**src/rtl/pipe_pkg.sv**
```systemverilog
// Shared definitions for the pipeline stage register family: the MIPS nop
// word, the IF/ID payload layout, and the per-slice control operation.
package pipe_pkg;

    // MIPS "sll $0, $0, 0" encodes as all zeros and serves as the bubble
    localparam logic [31:0] NOP_WORD  = 32'h0000_0000;

    // Bit offsets of the two fields packed into the default 64-bit payload
    localparam int          INSTR_LSB = 0;
    localparam int          PC4_LSB   = 32;

    // Field view of the default IF/ID payload, matching the offsets above
    typedef struct packed {
        logic [31:0] pc_plus_4;
        logic [31:0] instruction;
    } ifid_payload_t;

    // What a single slice does at the next clock edge
    typedef enum logic [1:0] {
        SLICE_HOLD   = 2'd0,
        SLICE_LOAD   = 2'd1,
        SLICE_BUBBLE = 2'd2
    } slice_op_e;

endpackage

```
**src/rtl/pipe_slice.sv**
```systemverilog
// One valid+data register slice. The top decides per edge whether every
// slice loads its upstream neighbour, becomes a bubble, or holds.
module pipe_slice
    import pipe_pkg::*;
#(
    parameter int                    DATA_WIDTH   = 64,
    parameter logic [DATA_WIDTH-1:0] BUBBLE_VALUE = '0
) (
    input  logic                  clk,
    input  slice_op_e             i_op,
    input  logic                  i_valid,
    input  logic [DATA_WIDTH-1:0] i_data,
    output logic                  o_valid,
    output logic [DATA_WIDTH-1:0] o_data
);

    logic                  r_valid;
    logic [DATA_WIDTH-1:0] r_data;

    // Apply the requested operation; bubble also covers reset since reset is synchronous
    always_ff @(posedge clk) begin
        case (i_op)
            SLICE_BUBBLE: begin
                r_valid <= 1'b0;
                r_data  <= BUBBLE_VALUE;
            end
            SLICE_LOAD: begin
                r_valid <= i_valid;
                r_data  <= i_data;
            end
            default: begin
                r_valid <= r_valid;
                r_data  <= r_data;
            end
        endcase
    end

    assign o_valid = r_valid;
    assign o_data  = r_data;

endmodule

```
**src/rtl/pipe_stage_register.sv**
```systemverilog
// Parametrised pipeline stage register: NUM_STAGES chained valid+data slices
// sharing one advance/flush control, with saturating stall and flush counters.
module pipe_stage_register
    import pipe_pkg::*;
#(
    parameter int                    DATA_WIDTH   = 64,
    parameter int                    NUM_STAGES   = 1,
    parameter logic [DATA_WIDTH-1:0] BUBBLE_VALUE = '0,
    parameter bit                    ZERO_INVALID = 1'b1,
    parameter int                    CNT_WIDTH    = 16,
    localparam int                   OCC_WIDTH    = $clog2(NUM_STAGES + 1)
) (
    input  logic                  clk,
    input  logic                  reset,
    input  logic                  enable,
    input  logic                  flush,
    input  logic                  valid_in,
    input  logic [DATA_WIDTH-1:0] data_in,
    output logic                  valid_out,
    output logic [DATA_WIDTH-1:0] data_out,
    output logic [OCC_WIDTH-1:0]  occupancy,
    output logic [CNT_WIDTH-1:0]  stall_count,
    output logic [CNT_WIDTH-1:0]  flush_count
);

    localparam logic [CNT_WIDTH-1:0] CNT_MAX = '1;

    slice_op_e             w_op;
    logic [DATA_WIDTH-1:0] w_stage0Data;
    logic                  w_sliceValid   [NUM_STAGES];
    logic [DATA_WIDTH-1:0] w_sliceData    [NUM_STAGES];
    logic                  w_sliceInValid [NUM_STAGES];
    logic [DATA_WIDTH-1:0] w_sliceInData  [NUM_STAGES];
    logic [OCC_WIDTH-1:0]  w_occupancy;
    logic [CNT_WIDTH-1:0]  r_stallCount;
    logic [CNT_WIDTH-1:0]  r_flushCount;

    // An invalid capture optionally stores the bubble so downstream sees a clean nop
    assign w_stage0Data = (!valid_in && ZERO_INVALID) ? BUBBLE_VALUE : data_in;

    // One shared operation for every slice: reset and flush both bubble, else advance or hold
    always_comb begin
        w_op = SLICE_HOLD;
        if (!reset || flush) begin
            w_op = SLICE_BUBBLE;
        end else if (enable) begin
            w_op = SLICE_LOAD;
        end
    end

    for (genvar gi = 0; gi < NUM_STAGES; gi++) begin : g_slice
        if (gi == 0) begin : g_head
            assign w_sliceInValid[gi] = valid_in;
            assign w_sliceInData[gi]  = w_stage0Data;
        end else begin : g_body
            assign w_sliceInValid[gi] = w_sliceValid[gi-1];
            assign w_sliceInData[gi]  = w_sliceData[gi-1];
        end

        pipe_slice #(
            .DATA_WIDTH   (DATA_WIDTH),
            .BUBBLE_VALUE (BUBBLE_VALUE)
        ) u_slice (
            .clk     (clk),
            .i_op    (w_op),
            .i_valid (w_sliceInValid[gi]),
            .i_data  (w_sliceInData[gi]),
            .o_valid (w_sliceValid[gi]),
            .o_data  (w_sliceData[gi])
        );
    end

    // Population count of the slice valid bits
    always_comb begin
        w_occupancy = '0;
        for (int i = 0; i < NUM_STAGES; i++) begin
            w_occupancy = w_occupancy + OCC_WIDTH'(w_sliceValid[i]);
        end
    end

    // Saturating performance counters; a flush edge is never also counted as a stall
    always_ff @(posedge clk) begin
        if (!reset) begin
            r_stallCount <= '0;
            r_flushCount <= '0;
        end else if (flush) begin
            if (r_flushCount != CNT_MAX) begin
                r_flushCount <= r_flushCount + 1'b1;
            end
        end else if (!enable) begin
            if (r_stallCount != CNT_MAX) begin
                r_stallCount <= r_stallCount + 1'b1;
            end
        end
    end

    assign valid_out   = w_sliceValid[NUM_STAGES-1];
    assign data_out    = w_sliceData[NUM_STAGES-1];
    assign occupancy   = w_occupancy;
    assign stall_count = r_stallCount;
    assign flush_count = r_flushCount;

endmodule

```
**config.mk**
```make
export PLATFORM = asap7
export DESIGN_NAME = pipe_stage_register
export DESIGN_NICKNAME = d
export VERILOG_FILES = /design/src/rtl/pipe_pkg.sv /design/src/rtl/pipe_slice.sv /design/src/rtl/pipe_stage_register.sv
export SDC_FILE = /design/constraint.sdc
export NUM_CORES = 1
export LEC_CHECK = 0
export ABC_AREA = 1
export BUFFER_PORTS_ARGS = -buffer_cell BUFx2_ASAP7_75t_R
export CAP_MARGIN = 20
export CORE_UTILIZATION = 40
export CORNER = TC
export DETAILED_ROUTE_END_ITERATION = 10
export GPL_TIMING_DRIVEN = 0
export PLACE_DENSITY = 0.69
export SYNTH_ARGS = -nofsm -noshare
export SYNTH_HDL_FRONTEND = slang
export SYNTH_SLANG_ARGS = --single-unit
```
**constraint.sdc**
```tcl
# times in ps, capacitances in fF
create_clock -name clk -period 250 [get_ports clk]
set_input_delay 50 -clock clk [delete_from_list [all_inputs] [get_ports clk]]
set_output_delay 50 -clock clk [all_outputs]
set_load 10 [all_outputs]
```
* Yosys cells after proc, flatten, opt, wreduce, memory -nomap -nowiden
Index checks and enable logic that the tools add are counted.
Cells by class: equality and inequality tests 4, bitwise logic cells 2, reductions and logical operators 5, div/mod/pow operators 0, mux-type cells 5, add/subtract/negate cells 2, shifts and indexed selects 0, multiply operators 0, magnitude comparators 0
Operators by type and width (number):
- $pmux 64 s2 | 1
- $mux 64 | 1
- $add 16x1->16 const B | 2
- $ne 16x16->1 const B | 2
- $reduce_and 3->1 | 1
- $eq 2x1->1 const B | 1
- $eq 2x2->1 const B | 1
- $mux 2 | 1
- $not 1->1 | 2
- $pmux 1 s2 | 1
- $reduce_and 2->1 | 1
- $reduce_bool 2->1 | 1
- $logic_not 1->1 | 1
- $logic_or 1x1->1 | 1
- $mux 1 | 1
Word-level totals: ROM bits 0, latch bits 0, register bits 97, memory bits (writable) 0, memories 0, output and inout port bits 98

* Logic depth before layout (Yosys ltp)
depth in word-level cells 5, depth in mapped cells 8, depth with buffers taken out 7

* By module
A second synthesis with hierarchy kept.
Second synthesis, totals: cell total of the unflattened synthesis 634, area, all modules 81.488 um2
Modules (own cells, without submodules):
- pipe_slice | cells each 284, times used 1, area each 43.273 um2
- pipe_stage_register | cells each 350, times used 1, area each 38.214 um2

* Worst setup path before layout
OpenSTA, ideal clock, no wires.
kind register to register, from register r_stallCount[12] (netlist: stall_count[12]), to register r_stallCount[10] (netlist: stall_count[10]), data arrival time 238.4 ps, library setup time 21.1 ps, stages on the path, launching flop included 8, setup slack -9.5 ps, buffers on the path 1, path through DFFHQNx1 NOR2x1 NAND2x1 NOR2x1 AOI21x1 BUFx6f OAI21x1 AOI21x1
Between the ends: word-level cells in the longest chain between the ends 2
Ends and longest elaborated chain:
- start: declaration | RTL line pipe_stage_register.sv:35 | logic [CNT_WIDTH-1:0] r_stallCount;
- start signal: assignment | RTL line pipe_stage_register.sv:92 | r_stallCount <= r_stallCount + 1'b1;
- $ne 16x16->1 | RTL line pipe_stage_register.sv:91 | if (r_stallCount != CNT_MAX) begin
- $reduce_and 3->1 (no source line)
Every way passes these cells. A chain may end at the register's enable or synchronous reset.

* Final worst setup path
from register r_stallCount[9] (netlist: stall_count[9]), to register r_stallCount[1] (netlist: stall_count[1])
The elaborated chain is that of the path after synthesis.

==> qor.yml <==
status: "completed"
timing.hold.worst_path_depth: 3
routed_wire_length_um: 1550
post_route_cells_drive_above_1_share_pct: 44.7
post_synth_inst_count: 497
cts.sinks: 97
critPathLaunchType: "register"
start_util_pct: 40.5
max_clock_freq_ghz: 4.09
critPathMaxFanout: 8
max_slew.worst_pin.slew_ps: 75.8
die-width_um: 14.5
post-synth-top-area-cell: "DFFHQNx1_ASAP7_75t_R"
drcViolationCount: 0
fin_setup_tns_ps: 0
min-delay-path-class: "input port to register"
layout-area-overhead-vs-synth_pct: 40.4
grt_remaining_overflow: 0
max_stage_delay_ps: 63
synth_largest_type_area_fraction_pct: 45.1
cp.required_ps: 304
yosysWarnings: 1
final_hpwl_dp_um: 1140
critical_path_buf_inv_count: 2
full_die_area_um2: 211
clkTransAtPathRegs_ps: 30
path_depth: 8
grt_max_degree: 16
cp.arrival_ps: 299
period_needed_ps: 245
slowest_stage: "DFFHQNx1_ASAP7_75t_R"
multiInputGateArea_um2: 27.5
drt_iter0_markers: 123
wire_per_inst_um: 1.79
max-vdd-ir-drop_v: 0.00361
finish.utilization_pct: 56.9
critPathKind: "register to register"
post-place-cells: 755
place.port_buffers: 166
synth_fp_nets: 566
ctsLongestPathBuffers: 2
chipHeight_um: 14.5
grt_pass1_wl_um: 2400
fillers: 759
slew_viol_final: 0
cts_tree: "built"
antenna_cells_inserted: 0
regArea_um2: 28.3
drt-pass1-iter-count: 3
ys_seq_area_share_pct: 45.1
clock-root-buffer: "BUFx4_ASAP7_75t_R"
fin_crit_sh_pct: 97.9
max-slew-margin-rel_pct: 76.3
number_of_nets_at_the_end_of_the_flow: 838
crit_path_end_kind: "register"
final_cell_count_no_fill: 866
synth_seq_cells: 97
worstPathCellList: "BUFx3 -> NOR2x2 -> NAND2x2 -> NOR2x1 -> AOI21x1 -> BUFx3 -> AO21x1 -> NOR2x1"
timing.final.setup_violations: 0
placement_rows: 46
inserted_clock_buffers: 9
synth.distinct_cells: 23
grt_pass1_vias: 5143
register_to_register_path_depth: 8
io_pins: 167
synth_top_cells_by_area: "DFFHQNx1_ASAP7_75t_R (45%), AO32x1_ASAP7_75t_R (12%), NOR2x1_ASAP7_75t_R (7.8%), INVx1_ASAP7_75t_R (7.5%), AOI21x1_ASAP7_75t_R (6.1%)"
grt_util_all_layers_pct: 8.70
finalClockSkew_ps: 4.86
critical_path.top_delay_family: "simple AND/OR/NAND/NOR gates"
netlist_area_um2: 62.8
coreArea_um2: 155
place.gp.congestion: 0.575
clk_latency_ps: 66
detail_route.vias_per_cell: 6.24
cap_viol_max_count: 0
antenna_left: 0
dr_total_vias: 5404
grt_setup_unrepaired: "yes"
power.leakage_nw: 84.6
synthesis.area_per_instance_um2: 0.126
cts-htree-levels: 3
cellPowerDensity_nw_per_um2: 10400
final-hold-violation-count: 0
-- what timing repair did --
| item | in CTS | in global routing |
|---|---|---|
| endpoints found under the setup margin | 36 | 32 |
| endpoints found under the hold margin | 52 | 12 |
| gates resized for setup | 17 | 23 |
| pin swaps | 6 | 4 |
| hold buffers | 52 | 12 |
| cloned | 0 | 1 |
| setup buffers | 21 | 9 |
-- sequential cells by signal (all words and copies together) (netlist names) --
| register | count |
|---|---|
| stall_count | 16 |
| g_slice.u_slice.o_valid | 1 |
| flush_count | 16 |
| g_slice.u_slice.o_data | 64 |
-- worst reg2reg max path, delay by kind of cell, from the launching register on --
family / cells / stage delay [ps]
AOI/OAI and AO/OA: 2 / 48
buffers and inverters: 2 / 58
DFF: 1 / 63
and+or+nand+nor: 4 / 65
-- stage by stage --
step           cell area, um2  power [mW]  setup WS [ps]  hold WS (ps)
4_1_cts                  85.8       0.914          0.607        0.0623
5_1_grt                  88.1       0.936          -3.14          12.1
6_report                 88.1       0.915           5.28          16.8
3_5_place_dp             77.5       0.600          -49.2          60.4
2_1_floorplan            62.8       0.565          -2.94          55.5
3_3_place_gp             77.5       0.599          -47.8          57.4
-- metal layers --
| metal | wire (um) | vias to the layer above | share of wire [%] | GRT usage, % |
|---|---|---|---|---|
| M7 | 0 | - | 0 | 0 |
| M5 | 72 | 0 | 4.7 | 3.07 |
| M6 | 0 | 0 | 0 | 0 |
| M3 | 720 | 377 | 47 | 17.3 |
| M1 | - | 2178 | - | - |
| M4 | 182 | 80 | 12 | 3.40 |
| M2 | 572 | 2769 | 37 | 18.7 |
-- synth_stat cells --
| cell type | instances |
|---|---|
| BUFx3_ASAP7_75t_R | 1 |
| AOI211x1_ASAP7_75t_R | 2 |
| NAND2x2_ASAP7_75t_R | 3 |
| BUFx4_ASAP7_75t_R | 1 |
| XOR2x2_ASAP7_75t_R | 1 |
| AND3x1_ASAP7_75t_R | 5 |
| OAI21x1_ASAP7_75t_R | 18 |
| NAND3x1_ASAP7_75t_R | 1 |
| BUFx6f_ASAP7_75t_R | 3 |
| DFFHQNx1_ASAP7_75t_R | 97 |
| BUFx2_ASAP7_75t_R | 24 |
| NOR2x1_ASAP7_75t_R | 56 |
| AO32x1_ASAP7_75t_R | 64 |
| NAND2x1_ASAP7_75t_R | 39 |
| AND2x2_ASAP7_75t_R | 12 |
| NOR2x2_ASAP7_75t_R | 6 |
| AND4x1_ASAP7_75t_R | 3 |
| AOI21x1_ASAP7_75t_R | 33 |
| INVx2_ASAP7_75t_R | 1 |
| INVx1_ASAP7_75t_R | 108 |
| NOR3x1_ASAP7_75t_R | 1 |
| OA21x2_ASAP7_75t_R | 5 |
| AO21x1_ASAP7_75t_R | 13 |
-- worst paths after layout --
| path | from | end | slack [ps] |
|---|---|---|---|
| max | stall_count[9] | stall_count[1] | 5 |
| min | data_in[45] | g_slice[0].u_slice.o_data[45] | 17 |
| max reg2reg | stall_count[9] | stall_count[1] | 5 |
| min reg2reg | flush_count[15] | flush_count[15] | 59 |
-- placed cells by master (no fill, tap or decap) --
| cell type | n |
|---|---|
| NOR2x1_ASAP7_75t_R | 55 |
| AOI211x1_ASAP7_75t_R | 2 |
| INVx3_ASAP7_75t_R | 1 |
| BUFx4_ASAP7_75t_R | 10 |
| OAI21x1_ASAP7_75t_R | 18 |
| INVx5_ASAP7_75t_R | 1 |
| NOR3x1_ASAP7_75t_R | 1 |
| INVx2_ASAP7_75t_R | 9 |
| INVx1_ASAP7_75t_R | 100 |
| AND2x2_ASAP7_75t_R | 12 |
| NAND2x2_ASAP7_75t_R | 6 |
| NOR2x2_ASAP7_75t_R | 7 |
| DFFHQNx1_ASAP7_75t_R | 97 |
| NAND2x1_ASAP7_75t_R | 36 |
| AOI21x1_ASAP7_75t_R | 33 |
| OA21x2_ASAP7_75t_R | 5 |
| AND3x1_ASAP7_75t_R | 5 |
| BUFx24_ASAP7_75t_R | 2 |
| NAND3x1_ASAP7_75t_R | 1 |
| BUFx4f_ASAP7_75t_R | 4 |
| XOR2x2_ASAP7_75t_R | 1 |
| AND4x1_ASAP7_75t_R | 3 |
| AO21x1_ASAP7_75t_R | 13 |
| BUFx6f_ASAP7_75t_R | 7 |
| BUFx2_ASAP7_75t_R | 238 |
| AO32x1_ASAP7_75t_R | 64 |
| BUFx3_ASAP7_75t_R | 43 |
-- where the power goes --
| part | leakage (nW) | internal (mW) | switching [mW] |
|---|---|---|---|
| Combinational | 60.3 | 0.0537 | 0.0776 |
| Sequential | 21.4 | 0.467 | 0.00407 |
| Clock | 2.92 | 0.160 | 0.152 |
-- logic make-up after synthesis --
| family | share of synthesized area [%] |
|---|---|
| and+or+nand+nor | 18.7 |
| xor gates and xnor gates | 0.256 |
| buffers and inverters | 11.4 |
| DFF | 45.1 |
| AOI/OAI and AO/OA | 24.6 |
-- layout make-up --
class                           count  area share, %
Buffer                             29           2.76
Clock buffer                       14           2.28
Clock inverter                      2          0.199
Inverter                          109           5.56
Multi-Input combinational cell    262           31.3
Sequential cell                    97           32.1
Tap cell                           92           3.05
Timing Repair Buffer              261           22.8
Note: power is estimated with default switching activity, not from simulation.
